**src/rtl/fifo_1r1w_stream_adapter.sv**
```systemverilog
// fifo_1r1w_stream_adapter
//   Sits after a fifo_1r1w with a 1-cycle read latency and presents a
//   valid/ready stream. Pops are issued against buffer credit. Returning data
//   is either bypassed straight to the output or parked in a small circular
//   skid buffer. This sustains one word per cycle with no combinational path
//   from i_ready to o_fifo_pop.
//
// Ports
//   i_clk, i_rst_n : clock, synchronous active-low reset
//   o_fifo_pop     : pop request to the FIFO
//   i_fifo_empty   : FIFO empty flag
//   i_fifo_rdata   : FIFO read data, valid the cycle after a pop
//   i_flush        : discard all buffered and in-flight words
//   o_valid/i_ready/o_data : output stream
//   o_occupancy    : words held in the skid buffer (in-flight word excluded)
module fifo_1r1w_stream_adapter #(
  parameter int unsigned DWIDTH     = 32,
  parameter int unsigned SKID_DEPTH = 2
) (
  input  logic                              i_clk,
  input  logic                              i_rst_n,
  output logic                              o_fifo_pop,
  input  logic                              i_fifo_empty,
  input  logic [DWIDTH-1:0]                 i_fifo_rdata,
  input  logic                              i_flush,
  output logic                              o_valid,
  input  logic                              i_ready,
  output logic [DWIDTH-1:0]                 o_data,
  output logic [$clog2(SKID_DEPTH+1)-1:0]   o_occupancy
);

  localparam int unsigned OCCW = $clog2(SKID_DEPTH + 1);
  localparam int unsigned IDXW = (SKID_DEPTH > 1) ? $clog2(SKID_DEPTH) : 1;

  logic              r_up;        // low during reset and the first cycle after it
  logic              r_inflight;
  logic [OCCW-1:0]   r_occ;
  logic [IDXW-1:0]   r_head;
  logic [IDXW-1:0]   r_tail;
  logic [DWIDTH-1:0] r_buf [SKID_DEPTH];

  logic              w_occ_nz;
  logic [OCCW:0]     w_pend;
  logic              w_credit;
  logic              w_pop;
  logic              w_valid;
  logic              w_fire;
  logic              w_wr;
  logic              w_rd;
  logic              w_inflight_nxt;
  logic [OCCW-1:0]   w_occ_nxt;
  logic [IDXW-1:0]   w_head_nxt;
  logic [IDXW-1:0]   w_tail_nxt;

  // Circular index increment; wraps by compare so any depth works.
  function automatic logic [IDXW-1:0] f_inc(input logic [IDXW-1:0] idx);
    return (idx == IDXW'(SKID_DEPTH - 1)) ? '0 : idx + IDXW'(1);
  endfunction

  // Pop only against credit: buffered plus in-flight must leave a free slot.
  assign w_occ_nz = (r_occ != '0);
  assign w_pend   = {1'b0, r_occ} + {{OCCW{1'b0}}, r_inflight};
  assign w_credit = (w_pend < (OCCW+1)'(SKID_DEPTH));
  assign w_pop    = i_rst_n & r_up & ~i_fifo_empty & ~i_flush & w_credit;

  // Output select: oldest buffered word, else bypass the arriving word.
  assign w_valid  = i_rst_n & (w_occ_nz | r_inflight);
  assign w_fire   = w_valid & i_ready;
  assign w_wr     = r_inflight & ~(~w_occ_nz & w_fire);
  assign w_rd     = w_occ_nz & w_fire;

  assign o_fifo_pop  = w_pop;
  assign o_valid     = w_valid;
  assign o_data      = w_occ_nz ? r_buf[r_head] : i_fifo_rdata;
  assign o_occupancy = i_rst_n ? r_occ : '0;

  // Next-state computation; flush empties everything and drops the arrival.
  always_comb begin
    w_inflight_nxt = w_pop;
    w_occ_nxt      = r_occ + OCCW'(w_wr) - OCCW'(w_rd);
    w_head_nxt     = r_head;
    w_tail_nxt     = r_tail;
    if (w_rd) w_head_nxt = f_inc(r_head);
    if (w_wr) w_tail_nxt = f_inc(r_tail);
    if (i_flush) begin
      w_inflight_nxt = 1'b0;
      w_occ_nxt      = '0;
      w_head_nxt     = '0;
      w_tail_nxt     = '0;
    end
  end

  // State registers.
  always_ff @(posedge i_clk) begin
    if (!i_rst_n) begin
      r_up       <= 1'b0;
      r_inflight <= 1'b0;
      r_occ      <= '0;
      r_head     <= '0;
      r_tail     <= '0;
    end else begin
      r_up       <= 1'b1;
      r_inflight <= w_inflight_nxt;
      r_occ      <= w_occ_nxt;
      r_head     <= w_head_nxt;
      r_tail     <= w_tail_nxt;
    end
  end

  // Skid storage; contents need no reset since occ gates their use.
  always_ff @(posedge i_clk) begin
    if (i_rst_n && !i_flush && w_wr) r_buf[r_tail] <= i_fifo_rdata;
  end

`ifdef SIMULATION
  logic              r_chk_hold;
  logic [DWIDTH-1:0] r_chk_data;

  // Protocol sanity: legal pops, bounded occupancy, stable output under stall.
  always_ff @(posedge i_clk) begin
    r_chk_hold <= i_rst_n & w_valid & ~i_ready & ~i_flush;
    r_chk_data <= o_data;
    if (i_rst_n) begin
      assert (!(o_fifo_pop && i_fifo_empty)) else $error("pop while fifo empty");
      assert (r_occ <= OCCW'(SKID_DEPTH)) else $error("skid occupancy overflow");
      if (r_chk_hold) begin
        assert (w_valid && (o_data == r_chk_data)) else $error("output changed under backpressure");
      end
    end
  end
`endif

endmodule

```
**config.mk**
```make
export PLATFORM = ihp-sg13g2
export DESIGN_NAME = fifo_1r1w_stream_adapter
export DESIGN_NICKNAME = d
export VERILOG_FILES = /design/src/rtl/fifo_1r1w_stream_adapter.sv
export SDC_FILE = /design/constraint.sdc
export NUM_CORES = 1
export LEC_CHECK = 0
export ABC_CLOCK_PERIOD_IN_PS = 1250
export BUFFER_PORTS_ARGS = -buffer_cell sg13g2_buf_2
export CORE_MARGIN = 25
export CORE_UTILIZATION = 55
export CTS_CLUSTER_DIAMETER = 150
export DETAILED_ROUTE_END_ITERATION = 6
export PLACE_DENSITY = 0.89
export SYNTH_ARGS = -nofsm -noshare
export SYNTH_HDL_FRONTEND = slang
export SYNTH_SLANG_ARGS = --single-unit
```
**constraint.sdc**
```tcl
create_clock -name i_clk -period 1.25 [get_ports i_clk]
set_input_delay 0.25 -clock i_clk [delete_from_list [all_inputs] [get_ports i_clk]]
set_output_delay 0.25 -clock i_clk [all_outputs]
set_load 0.1 [all_outputs]
```
; ---- Word level (Yosys, flattened, before mapping)
; Memory sizes are Yosys's and may differ from the RTL's. A register that Yosys moved wholly into a read port is not among the register bits.
; Index checks and enable logic that the tools add are counted.
[totals]
ff_bits = 6
mem_bits_rw = 64
inputBits = 37
elab_cells = 41
memories = 1
[mem_list]
columns = memory, words, width, rd, rd_clocked_by_memory_dff, wr, line_no
row1 = r_buf, 2, 32, 1, 1, 1, 40  ; logic [DWIDTH-1:0] r_buf [SKID_DEPTH];
[classes]
n_addsub = 5
magnitude_cmp = 1
n_mux = 9
bitwise_logic = 15
reduce_logical = 5
[op_table]
columns = op, count
row1 = $mux 32, 1
row2 = $and 1x1->1, 9
row3 = $mux 1, 7
row4 = $not 1->1, 5
row5 = $add 2x1->3, 1
row6 = $lt 3x2->1 const B, 1
row7 = $add 1x1->1 const B, 2
row8 = $add 2x1->2, 1
row9 = $logic_and 1x1->1, 2
row10 = $mux 2, 1
row11 = $reduce_bool 2->1, 1
row12 = $reduce_or 2->1, 1
row13 = $sub 2x1->2, 1
row14 = $logic_not 1->1, 1
row15 = $or 1x1->1, 1

; ---- Longest topological paths before layout
; Gate-level depths: netlist of run 1.
[logic_depth]
ltp_word = 10
depth_mapped = 6
depth_no_buf = 4

; ---- Worst setup path after synthesis of run 1
; OpenSTA, ideal clock, no wires.
[synth_path]
path_kind = input port to output port
start = input i_flush
end = output o_fifo_pop
arrival_time_ns = 1.674
required_ns = 1.000
path_slack_ns = -0.674
stages = 2
cell_sequence = nand2b_1 nor4_1
[synth_via]
elab_chain_cells = 3
[synth_rtl]
columns = item, line_no
row1 = from (decl), 25  ; input logic i_flush,
row2 = $not 1->1, 64  ; assign w_pop = i_rst_n & r_up & ~i_fifo_empty & ~i_flush & w_credit;
row3 = $and 1x1->1 (2 in a row), 64
row4 = to (decl), 22  ; output logic o_fifo_pop,
; Every way passes these cells.

==> results.md, run 1 <==
* Tap cell count at 0
* CP max stage delay at about 270 ps
* Clock Tree Buf Depth at 2
* Slew headroom at a little under 90%
* DP Area at 8500 sq um
* Cell family with most CP delay: buffers and inverters
* Clock sink count at slightly above 70
* Grt ovf at 0
* CP Data Arrival Time at roughly 1300 ps
* Worst EP required at 1000 ps
* Vias/cell at ~6.3
* TritonCTS Buffers at 17
* Hold Startpoint: i_fifo_empty
* Crit Path Category: flop to output pin
* Antenna-violating nets left at 0
* Count of pins over their slew limit at 0
* MaxCap Viol Count at 0
* Leakage power at between 200 and 250 nW
* Setup Skew at around 6 ps
* Final wirelength at ~18000 um
* Warnings, synthesis at 1
* Power per cell area at 593 nW/um^2
* TritonCTS clock tree: done
* Worst Setup End Kind: output pin
* Setup slack after layout at -291 ps
* Nets at 550
* Clock-pin slew on the worst setup and hold paths at roughly 40 ps
* Die ar. at between 20000 and 25000 sq um
* Hpwl dp at slightly below 10000 um
* Cell Chain, Critical Path: buf_8, buf_4, nor2b_1, a21oi_1, o21ai_1, buf_16
* Top cells by area, synth: dfrbpq_1, mux2_1, o21ai_1
* Ports at 73
* Sequential share of the synthesized area at ~55%
* RR Endpoint: r_buf[1][8]
* Drt drc at 0
* Max stage delay cell, worst path: o21ai_1
* First-pass iteration count of the detailed router at 4
* Skew-Pair Late Insertion Delay at 340 ps
* Status: finished, violations left
* Worst ir drop on vdd at 5.15 mV
* Die W at around 160 um
* Worst hold path type: input port to flop
* Die H at 157 um
* Routed len/inst at roughly 35 um
* Syn_area_per_cell at ~20 sq um
* # port buffers at 72
* Worst Tran Pin Value at 277 ps
* Min-Delay Path Depth at 2
* Hold endpoint: r_inflight
* R2R setup slack at -110 ps
* Cell Rows at 28
* Fmax at between 600 and 700 MHz
* CTS root buffer: buf_4
* Synth unique cells at 24
* Max-fanout violation count at 1
* Initial antenna violation count at 0
* Failing checks: fanout limit, setup timing
* Setup WS pre-CTS at roughly 40 ps
* FF-to-FF Start: r_occ[1]
* Synth Flop Type: dfrbpq_1
* Worst reg2reg path depth at 10
* DR vias at 3304
* Most common cell in the netlist: dfrbpq_1
* Setup TNS at -9030 ps
* Crit start category: flop
* Initial Util at 56.2%
* Crit Path Max Fanout at 7
* Yosys top cell by area: dfrbpq_1
* Commonest cells in the netlist: dfrbpq_1, mux2_1, nand2_1, o21ai_1, nor2b_1
* Gpl congestion at roughly 0.53
* FF+latch count, synth at 71
* Largest net degree at the start of global routing at 17
* Total Power at 6.01 mW
* Global-route wire length before repair at about 23000 um
* Core Region at approximately 11000 sq um
* Post-route cell area at about 10000 sq um
* DP Cell Count at 473
* Number of diodes at 0
* Crit path buffers/inverters at 3
* Final hold vios at 0
* 1st-iter DRT viols at between 300 and 400
* H-tree levels at 4
* Cell count after synthesis at approximately 320
* Synth-to-layout area growth at 60.1%
* Unrepaired setup endpoints after global routing: true
* Vias in the first global route at around 3.1k
* Non-filler cells, final at ~530
* Layout cell share with drive strength beyond 1 at roughly 34%
* CTS Hold Buffers Added at 0
* GR Util All Layers at a little under 9%
* Yosys top cell area share at 54.9%
* Finish-stage setup viols at 96
* Mapped Area at 6340 sq um
* Final min period at 1540 ps
* Fin crit share at 123%
[state kept, by name, indices dropped and copies added, names as in the netlist, named ones only]
name / count
r_buf: 64
r_occ: 2
r_head: 1
r_inflight: 1
r_tail: 1
r_up: 1
[routing by layer]
layer,vias to the layer above,routed length (um),GRT usage [%]
Metal1,1488,-,-
Metal2,1642,10200,24.7
Metal3,174,6680,11.3
Metal4,0,1400,0.376
Metal5,-,0,0
[placed cells by master (no fill, tap or decap), types with 2 or more instances in the layout]
cell      Yosys  layout
and2_1        3       2
inv_1         2      11
nor2b_1      34      20
nand2_2       0      20
buf_2         0      40
dfrbpq_1     71      68
nor2_1        3       3
nor2b_2       0      14
a21oi_2       1       9
nand3_1       2       2
buf_8         7      47
a21oi_1      33      25
xor2_1        2       2
mux2_1       64      64
buf_1        14      23
buf_16        0      36
dfrbpq_2      0       3
o21ai_1      35      35
buf_4         1       5
tiehi         1      71
nand2_1      35      15
[how the worst max path moves through the flow]
stage	start	endpoint	slack, ps	cells past startpoint
6_report	flop	o_data[29]	-290	6
5_1_grt	flop	o_data[29]	-360	6
4_1_cts	flop	o_data[28]	-190	6
3_5_place_dp	i_ready	r_buf[1][13]	40	5
3_3_place_gp	i_ready	r_buf[1][15]	70	5
2_1_floorplan	flop	o_data[30]	-180	5
[cells by family (layout without fill, tap and decap cells)]
kind of cell,after synthesis,count (layout),share of synthesized area (%)
AND/OR/NAND/NOR,86,86,11.4
flip-flops,71,71,54.9
AO/OA/AOI/OAI,70,70,10.2
multiplexers,64,64,18.3
buffers and inverters,24,162,4.61
XOR/XNOR,2,2,0.458
other,1,71,0.115
[report_power, final]
group / total [mW] / internal, mW / switching [mW]
combinational: 0.909 / 0.425 / 0.484
clock: 1.74 / 1.04 / 0.701
sequential: 3.36 / 3.29 / 0.0733
[area by class of cell]
class                           instances  area (sq um)
Sequential cell                        71          3480
Inverter                                2          10.9
Clock inverter                          9          49.0
Multi-Input combinational cell        222          2750
Timing Repair Buffer                  128          2910
Tie cell                               71           515
Clock buffer                           23           435
Fill cell                             261          1130
[per-stage QoR]
step                utilization, %  hold WS [ps]
finish                        90.0          48.3
global route                  90.0          41.3
CTS                           85.7          46.7
detailed placement            75.4           295
global placement              75.4           284
floorplan                        -           274
[what timing repair did]
item	in CTS	in global routing
setup buffers	5	19
endpoints found under the setup margin	34	57
gates cloned	0	0
pin swaps	35	18
gates resized for setup	80	54
Note: power is estimated with default switching activity, not from simulation.
==> run 2, diff against run 1 <==
- RECOVER_POWER: unset -> 100
==> results.md, run 2 (synthesis results as in run 1) <==
* CTS root buffer: buf_4
* Cell family with most CP delay: buffers and inverters
* Die H at 157 um (unchanged)
* Clock Tree Buf Depth at 2 (unchanged)
* Cell Rows at 28 (unchanged)
* Fin crit share at 123% (about the same)
* Switching portion of total power at 20.9% (-0.047 points)
* Initial Util at 56.2% (unchanged)
* Routed len/inst at 34.8 um (about the same)
* Failing checks: fanout limit, setup timing
* Status: finished, violations left
* Worst hold path type: input port to flop
* Drt drc at 0 (unchanged)
* Leakage power at 208 nW (+0.35%)
* Metal3 usage at 11.3% (unchanged)
* MaxCap Viol Count at 0 (unchanged)
* Die ar. at 24800 sq um (unchanged)
* Clock-pin slew on the worst setup and hold paths at 40 ps (about the same)
* Final hold vios at 0 (unchanged)
* Tap cell count at 0 (unchanged)
* Sequential Power Share at 56.0% (about the same)
* R2R setup slack at -120 ps (about the same)
* Finish-stage setup viols at 99 (+3.1%)
* RR Endpoint: r_buf[0][9]
* Core Region at 11300 sq um (unchanged)
* DR vias at 3307 (+0.091%)
* Grt ovf at 0 (unchanged)
* Top Usage Layer GRT: Metal2
* # port buffers at 72 (unchanged)
* TritonCTS Buffers at 17 (unchanged)
* Worst setup path end: o_data[29]
* Final min period at 1540 ps (+0.566 ps)
* FF-to-FF Start: r_occ[1]
* Skew-Pair Late Insertion Delay at 330 ps (about the same)
* Antenna-violating nets left at 0 (unchanged)
* GRT Metal4 Usage at 0.376% (unchanged)
* Cell Chain, Critical Path: buf_8, buf_4, nor2b_1, a21oi_1, o21ai_1, buf_16
* Most frequent cells in the layout: tiehi, dfrbpq_1, mux2_1, buf_8, buf_2
* Worst EP required at 1000 ps (about the same)
* GR Util All Layers at 8.68% (unchanged)
* # fillers at 264 (+1.1%)
* Max FFs per register at 64 (unchanged)
* Routing usage on Metal2 at 24.7% (unchanged)
* CP Data Arrival Time at 1290 ps (about the same)
* Initial antenna violation count at 0 (unchanged)
* Hpwl dp at 9720 um (unchanged)
* Pint at 4.76 mW (about the same)
* Total Power at 6.01 mW (about the same)
* Crit start category: flop
* Worst Tran Pin Value at 277 ps (unchanged)
* Final wirelength at 18300 um (about the same)
* Global-route wire length before repair at 23200 um (unchanged)
* Power per cell area at 594 nW/um^2 (+0.18%)
* Layout cell share with drive strength beyond 1 at 33.5% (-0.57 points)
* Setup WS pre-CTS at 40.0 ps (unchanged)
* Nets at 550 (unchanged)
* H-tree levels at 4 (unchanged)
* Slew headroom at 88.9% (unchanged)
* Die W at 157 um (unchanged)
* Logic pwr share at 15.1% (about the same)
* Fmax at 649 MHz (about the same)
* Number of diodes at 0 (unchanged)
* Crit Path Max Fanout at 7 (unchanged)
* Vias in the first global route at 3145 (unchanged)
* Crit Path Category: flop to output pin
* Count of pins over their slew limit at 0 (unchanged)
* Crit path buffers/inverters at 3 (unchanged)
* Net load switching power at 1.25 mW (-0.30%)
* Commonest non-fill, non-tap cell in the layout: tiehi
* Top Registers: r_buf (64), r_occ (2)
* 1st-iter DRT viols at 367 (-0.81%)
* Setup slack after layout at -292 ps (-0.566 ps)
* CP max stage delay at 270 ps (about the same)
* First-pass iteration count of the detailed router at 4 (unchanged)
* Largest net degree at the start of global routing at 17 (unchanged)
* Vias/cell at 6.29 (about the same)
* Worst Setup End Kind: output pin
* Unrepaired setup endpoints after global routing: true
* CP Depth at 6 (unchanged)
* Max stage delay cell, worst path: o21ai_1
* Synth-to-layout area growth at 59.7%
* Setup Skew at 5.13 ps (-0.883 ps)
* Worst ir drop on vdd at 5.14 mV (-0.15%)
* Max-fanout violation count at 1 (unchanged)
* Clock sink count at 71 (unchanged)
* TritonCTS clock tree: done
* Worst reg2reg path depth at 10 (unchanged)
* Clock power frac at 28.9% (about the same)
* Ports at 73 (unchanged)
* Gpl congestion at 0.526 (unchanged)
* Biggest register: r_buf
## run 2: changes by cell type in the layout (fill, tap and decap cells not counted)
cell,before,now
and2_1,2,3
buf_1,23,25
buf_4,5,4
and2_2,1,0
buf_8,47,46
## run 2: metrics by stage
step | hold WS (ps) | instance area, sq um | TNS [ps] | utilization [%] | cells
after global placement | 284 | 8500 | 0 | 75.4 | 473
final | 49.4 | 10100 | -11790 | 89.8 | 526
after CTS | 46.7 | 9670 | -5160 | 85.7 | 510
after detailed placement | 295 | 8500 | 0 | 75.4 | 473
after floorplan | 274 | 7080 | -5950 | - | 388
after global routing | 41.3 | 10100 | -17330 | 89.8 | 526
## run 2: worst min path at each step
stage | slack (ps) | startpoint | to | cells past startpoint
global placement | 280 | r_up | r_inflight | 2
finish | 50 | i_fifo_empty | r_inflight | 2
CTS | 50 | i_fifo_empty | r_inflight | 2
global route | 40 | i_fifo_empty | r_inflight | 2
detailed placement | 290 | r_up | r_inflight | 2
floorplan | 270 | r_up | r_inflight | 2
## run 2: worst register-to-register path, stage delays in order (launching register included)
cell      delay [ps]
dfrbpq_2         190
nor2_2           120
buf_1            110
buf_1             70
buf_1             70
buf_2             70
a21oi_2           70
nand3b_1          60
buf_2            170
buf_8            140
mux2_1           180
## run 2: power by group through the flow
stage          Sequential (mW)  Clock, mW  Combinational, mW
2_1_floorplan             3.36          0              0.466
3_3_place_gp              3.37          0              0.745
3_5_place_dp              3.38          0              0.762
4_1_cts                   3.35       1.71              0.823
5_1_grt                   3.37       1.86              0.951
6_report                  3.36       1.74              0.907
## run 2: area by class of cell
cell class                 count  area [sq um]  area share (%)
clock buffer                  23           435            4.30
clock inverter                 9          49.0           0.484
inverter                       2          10.9           0.108
multi-input combinational    222          2740            27.1
sequential                    71          3480            34.4
tie                           71           515            5.09
timing repair buffer         128          2880            28.5
## run 2: per-layer routing
layer	vias up	wire length, um
Metal5	-	0
Metal4	0	1550
Metal3	181	6680
Metal2	1639	10100
Metal1	1487	-
## run 2: timing repair
action | 4_1_cts | 5_1_grt
setup endpoints to repair | 34 | 57
resized for setup | 80 | 54
hold buffers | 0 | 0
setup buffers | 5 | 19
cloned | 0 | 0
pin swaps | 35 | 18
==> run 3, diff against run 2 <==
- HOLD_SLACK_MARGIN: unset -> 0.15
- SETUP_SLACK_MARGIN: unset -> 0.5
==> results.md, run 3 <==
* Status: did not finish
* Halt Stage: global routing (5_1_grt)
* Stop err: [ERROR DPL-0038] Utilization greater than 100%, impossible to legalize
* Sequential share of the synthesized area at 54.9% (unchanged)
* Largest net degree at the start of global routing at 17
* Ports at 73 (unchanged)
* Worst EP Category: primary output
* Yosys top cell by area: dfrbpq_1
* Cell Rows at 28 (unchanged)
* Worst endpoint, post-GRT repair: o_data[21]
* CTS root buffer: buf_4
* Gpl congestion at 0.531 (+0.87%)
* Hpwl dp at 10000 um (+3.1%)
* Clock sink count at 71 (unchanged)
* Synth Flop Type: dfrbpq_1
* Warnings, synthesis at 1 (unchanged)
* Yosys top cell area share at 54.9% (unchanged)
* H-tree levels at 4 (unchanged)
* Syn_area_per_cell at 19.9 sq um (unchanged)
* Cell count after synthesis at 318 (unchanged)
* Setup WS pre-CTS at 75.9 ps (+35.9 ps)
* Commonest cells in the netlist: dfrbpq_1, mux2_1, nand2_1, o21ai_1, nor2b_1
* Clock Tree Buf Depth at 2 (unchanged)
* TritonCTS Buffers at 17 (unchanged)
* # port buffers at 72 (unchanged)
* Synth unique cells at 24 (unchanged)
* Die W at 157 um (unchanged)
* Mapped Area at 6340 sq um (unchanged)
* FF+latch count, synth at 71 (unchanged)
* Die H at 157 um (unchanged)
* Top cells by area, synth: dfrbpq_1, mux2_1, o21ai_1
* Most common cell in the netlist: dfrbpq_1
* Initial Util at 56.2% (unchanged)
run 3: cell counts after synthesis:
Identical to the previous run, type by type.
run 3: timing repair:
action                     in CTS
cloned                          0
pin swaps                      32
setup buffers                  26
hold endpoints to repair       66
hold buffers                   34
gates resized for setup        92
setup endpoints to repair     104
run 3: cell families after synthesis:
| family | after synthesis | share of synthesized area (%) |
|---|---|---|
| AO/OA/AOI/OAI | 70 | 10.2 |
| other | 1 | 0.115 |
| XOR/XNOR | 2 | 0.458 |
| flip-flops | 71 | 54.9 |
| AND/OR/NAND/NOR | 86 | 11.4 |
| multiplexers | 64 | 18.3 |
| buffers and inverters | 24 | 4.61 |
run 3: stage by stage:
step	utilization [%]	area, sq um	setup TNS (ps)	hold slack (ps)	cells
2_1_floorplan	-	7230	-5950	274	388
3_5_place_dp	78.1	8810	0	295	475
4_1_cts	95.8	10800	-5630	160	567
3_3_place_gp	78.1	8810	0	283	475
==> run 4, diff against run 3 <==
- CORE_UTILIZATION: 55 -> 40
- CTS_CLUSTER_DIAMETER: 150 -> unset
- HOLD_SLACK_MARGIN: 0.15 -> unset
- PLACE_DENSITY: 0.89 -> unset
- PLACE_DENSITY_LB_ADDON: unset -> 0.15
- SETUP_SLACK_MARGIN: 0.5 -> unset
==> results.md, run 4 (synthesis results as in run 1) <==
* Core Region at roughly 15000 sq um
* TritonCTS Buffers at 17 (unchanged)
* Switching portion of total power at 18.8%
* Failing checks: fanout limit, setup timing
* Layout cell share with drive strength beyond 1 at a little under a third
* MaxCap Viol Count at 0
* R2R setup slack at -60 ps
* Top Registers: r_buf (64), r_occ (2)
* TritonCTS clock tree: done
* Initial Util at 41.8% (-14 points)
* DR vias at between 2k and 3k
* Die W at 176 um (+12%)
* FF-to-FF Start: r_occ[1]
* Slew headroom at just under 90%
* Worst reg2reg path depth at 8
* Worst EP required at 1000 ps
* Cell Rows at 32 (+14%)
* Setup slack after layout at -217 ps
* Number of diodes at 0
* Metal4 Wirelength at ~84 um
* Setup WS pre-CTS at 37.8 ps (-38.1 ps)
* Hpwl dp at 9320 um (-7.0%)
* Largest net degree at the start of global routing at 17
* # fillers at 716
* Initial antenna violation count at 0
* Synth-to-layout area growth at 56.8%
* Post-route cell area at between 9000 and 10000 sq um
* GR Util All Layers at 5.45%
* Clock-pin slew on the worst setup and hold paths at about 30 ps
* Wl on Metal2 at about 6600 um
* Power per cell area at 585 nW/um^2
* Hold endpoint: r_inflight
* Nets at around 540
* Tap cell count at 0
* Final min period at 1470 ps
* Final wirelength at between 10000 and 15000 um
* Min-Delay Path Depth at 2
* H-tree levels at 4 (unchanged)
* Die ar. at around 31000 sq um
* Worst hold path type: input port to flop
* Clock sink count at 71 (unchanged)
* Net load switching power at about 1.1 mW
* Top routing layer used: Metal4
* Setup Skew at between 3 and 4 ps
* Clock power frac at between 20 and 30%
* Skew-Pair Late Insertion Delay at roughly 340 ps
* Count of pins over their slew limit at 0
* Total Power at between 5 and 6 mW
* Unrepaired setup endpoints after global routing: true
* Final hold vios at 0
* Biggest register: r_buf
* Vias/cell at 5.15
* RR Endpoint: r_buf[1][13]
* 1st-iter DRT viols at 95
* Clock Tree Buf Depth at 2 (unchanged)
* Fin crit share at 117%
* Final Util at between 60% and 70%
* Ports at 73 (unchanged)
* Leakage power at about 430 nW
* First-pass iteration count of the detailed router at 4
* Routed len/inst at between 20 and 25 um
* Logic pwr share at 14.8%
* Max FFs per register at 64
* Sequential Power Share at 57.5%
* # port buffers at 72 (unchanged)
* Grt ovf at 0
* CTS root buffer: buf_4
* Metal3 wire length at between 5000 and 6000 um
* Crit Path Max Fanout at 7
* Worst Setup End Kind: output pin
* Pint at 4.72 mW
* Die H at 176 um (+12%)
* Drt drc at 0
* Worst ir drop on vdd at 7.75 mV
* Status: finished, violations left
* CP Data Arrival Time at roughly 1200 ps
* Fmax at a little under 700 MHz
* Hold Startpoint: i_fifo_empty
* Finish-stage setup viols at 78
* Gpl congestion at 0.508 (-4.3%)
* DP Area at 8820 sq um (+0.16%)
* Worst Tran Pin Value at ~270 ps
* Max-fanout violation count at 1
* Most frequent cells in the layout: tiehi, dfrbpq_1, mux2_1, buf_8, buf_2
* Commonest non-fill, non-tap cell in the layout: tiehi
* Global-route wire length before repair at between 15000 and 20000 um
* Crit Path Category: flop to output pin
* Vias in the first global route at 2917
* Antenna-violating nets left at 0
* Hold WS at a little under 50 ps
* Crit start category: flop
## run 4: power groups by stage
stage          clock, mW  combinational (mW)  sequential, mW
2_1_floorplan          0               0.466            3.36
3_3_place_gp           0               0.802            3.37
3_5_place_dp           0               0.808            3.37
4_1_cts             1.65               0.834            3.34
5_1_grt             1.76               0.912            3.36
6_report            1.61               0.858            3.34
## run 4: worst max-delay path by stage
stage	cells after the start	slack, ps	endpoint
6_report	6	-220	o_data[3]
3_5_place_dp	6	40	r_buf[0][12]
3_3_place_gp	6	60	r_buf[0][9]
5_1_grt	6	-300	o_data[3]
4_1_cts	6	-200	o_data[3]
2_1_floorplan	5	-180	o_data[30]
## run 4: stage by stage
step	setup TNS [ps]	cells
floorplan	-5950	388
global placement	0	476
detailed placement	0	476
CTS	-6110	506
global route	-13480	511
finish	-6320	511
## run 4: timing repair
item	in CTS	in global routing
pin swaps	29	16
endpoints found under the setup margin	35	77
gates resized for setup	58	47
hold buffers	0	1
setup buffers	4	4
hold endpoints to repair	0	1
## run 4: area by class of cell
class / count / area (sq um) / share of cell area, %
clock buffers: 17 / 392 / 3.94
clock inverters: 9 / 49.0 / 0.493
inverters: 2 / 10.9 / 0.110
multi-input cells: 222 / 2690 / 27.1
flip-flops and latches: 71 / 3480 / 35.0
tie cells: 71 / 515 / 5.18
repair buffers: 119 / 2800 / 28.1
## run 4: layer usage
| metal | up-vias | track usage (%) |
|---|---|---|
| Metal1 | 1472 | - |
| Metal2 | 1138 | 13.3 |
| Metal3 | 21 | 8.93 |
| Metal4 | 0 | 0 |
| Metal5 | - | 0 |
## run 4: critical path: stages (launching register included)
cell and delay, ps:
dfrbpq_2 200, buf_8 100, buf_16 80, nor2b_1 50
a21oi_1 50, o21ai_1 240, buf_16 160
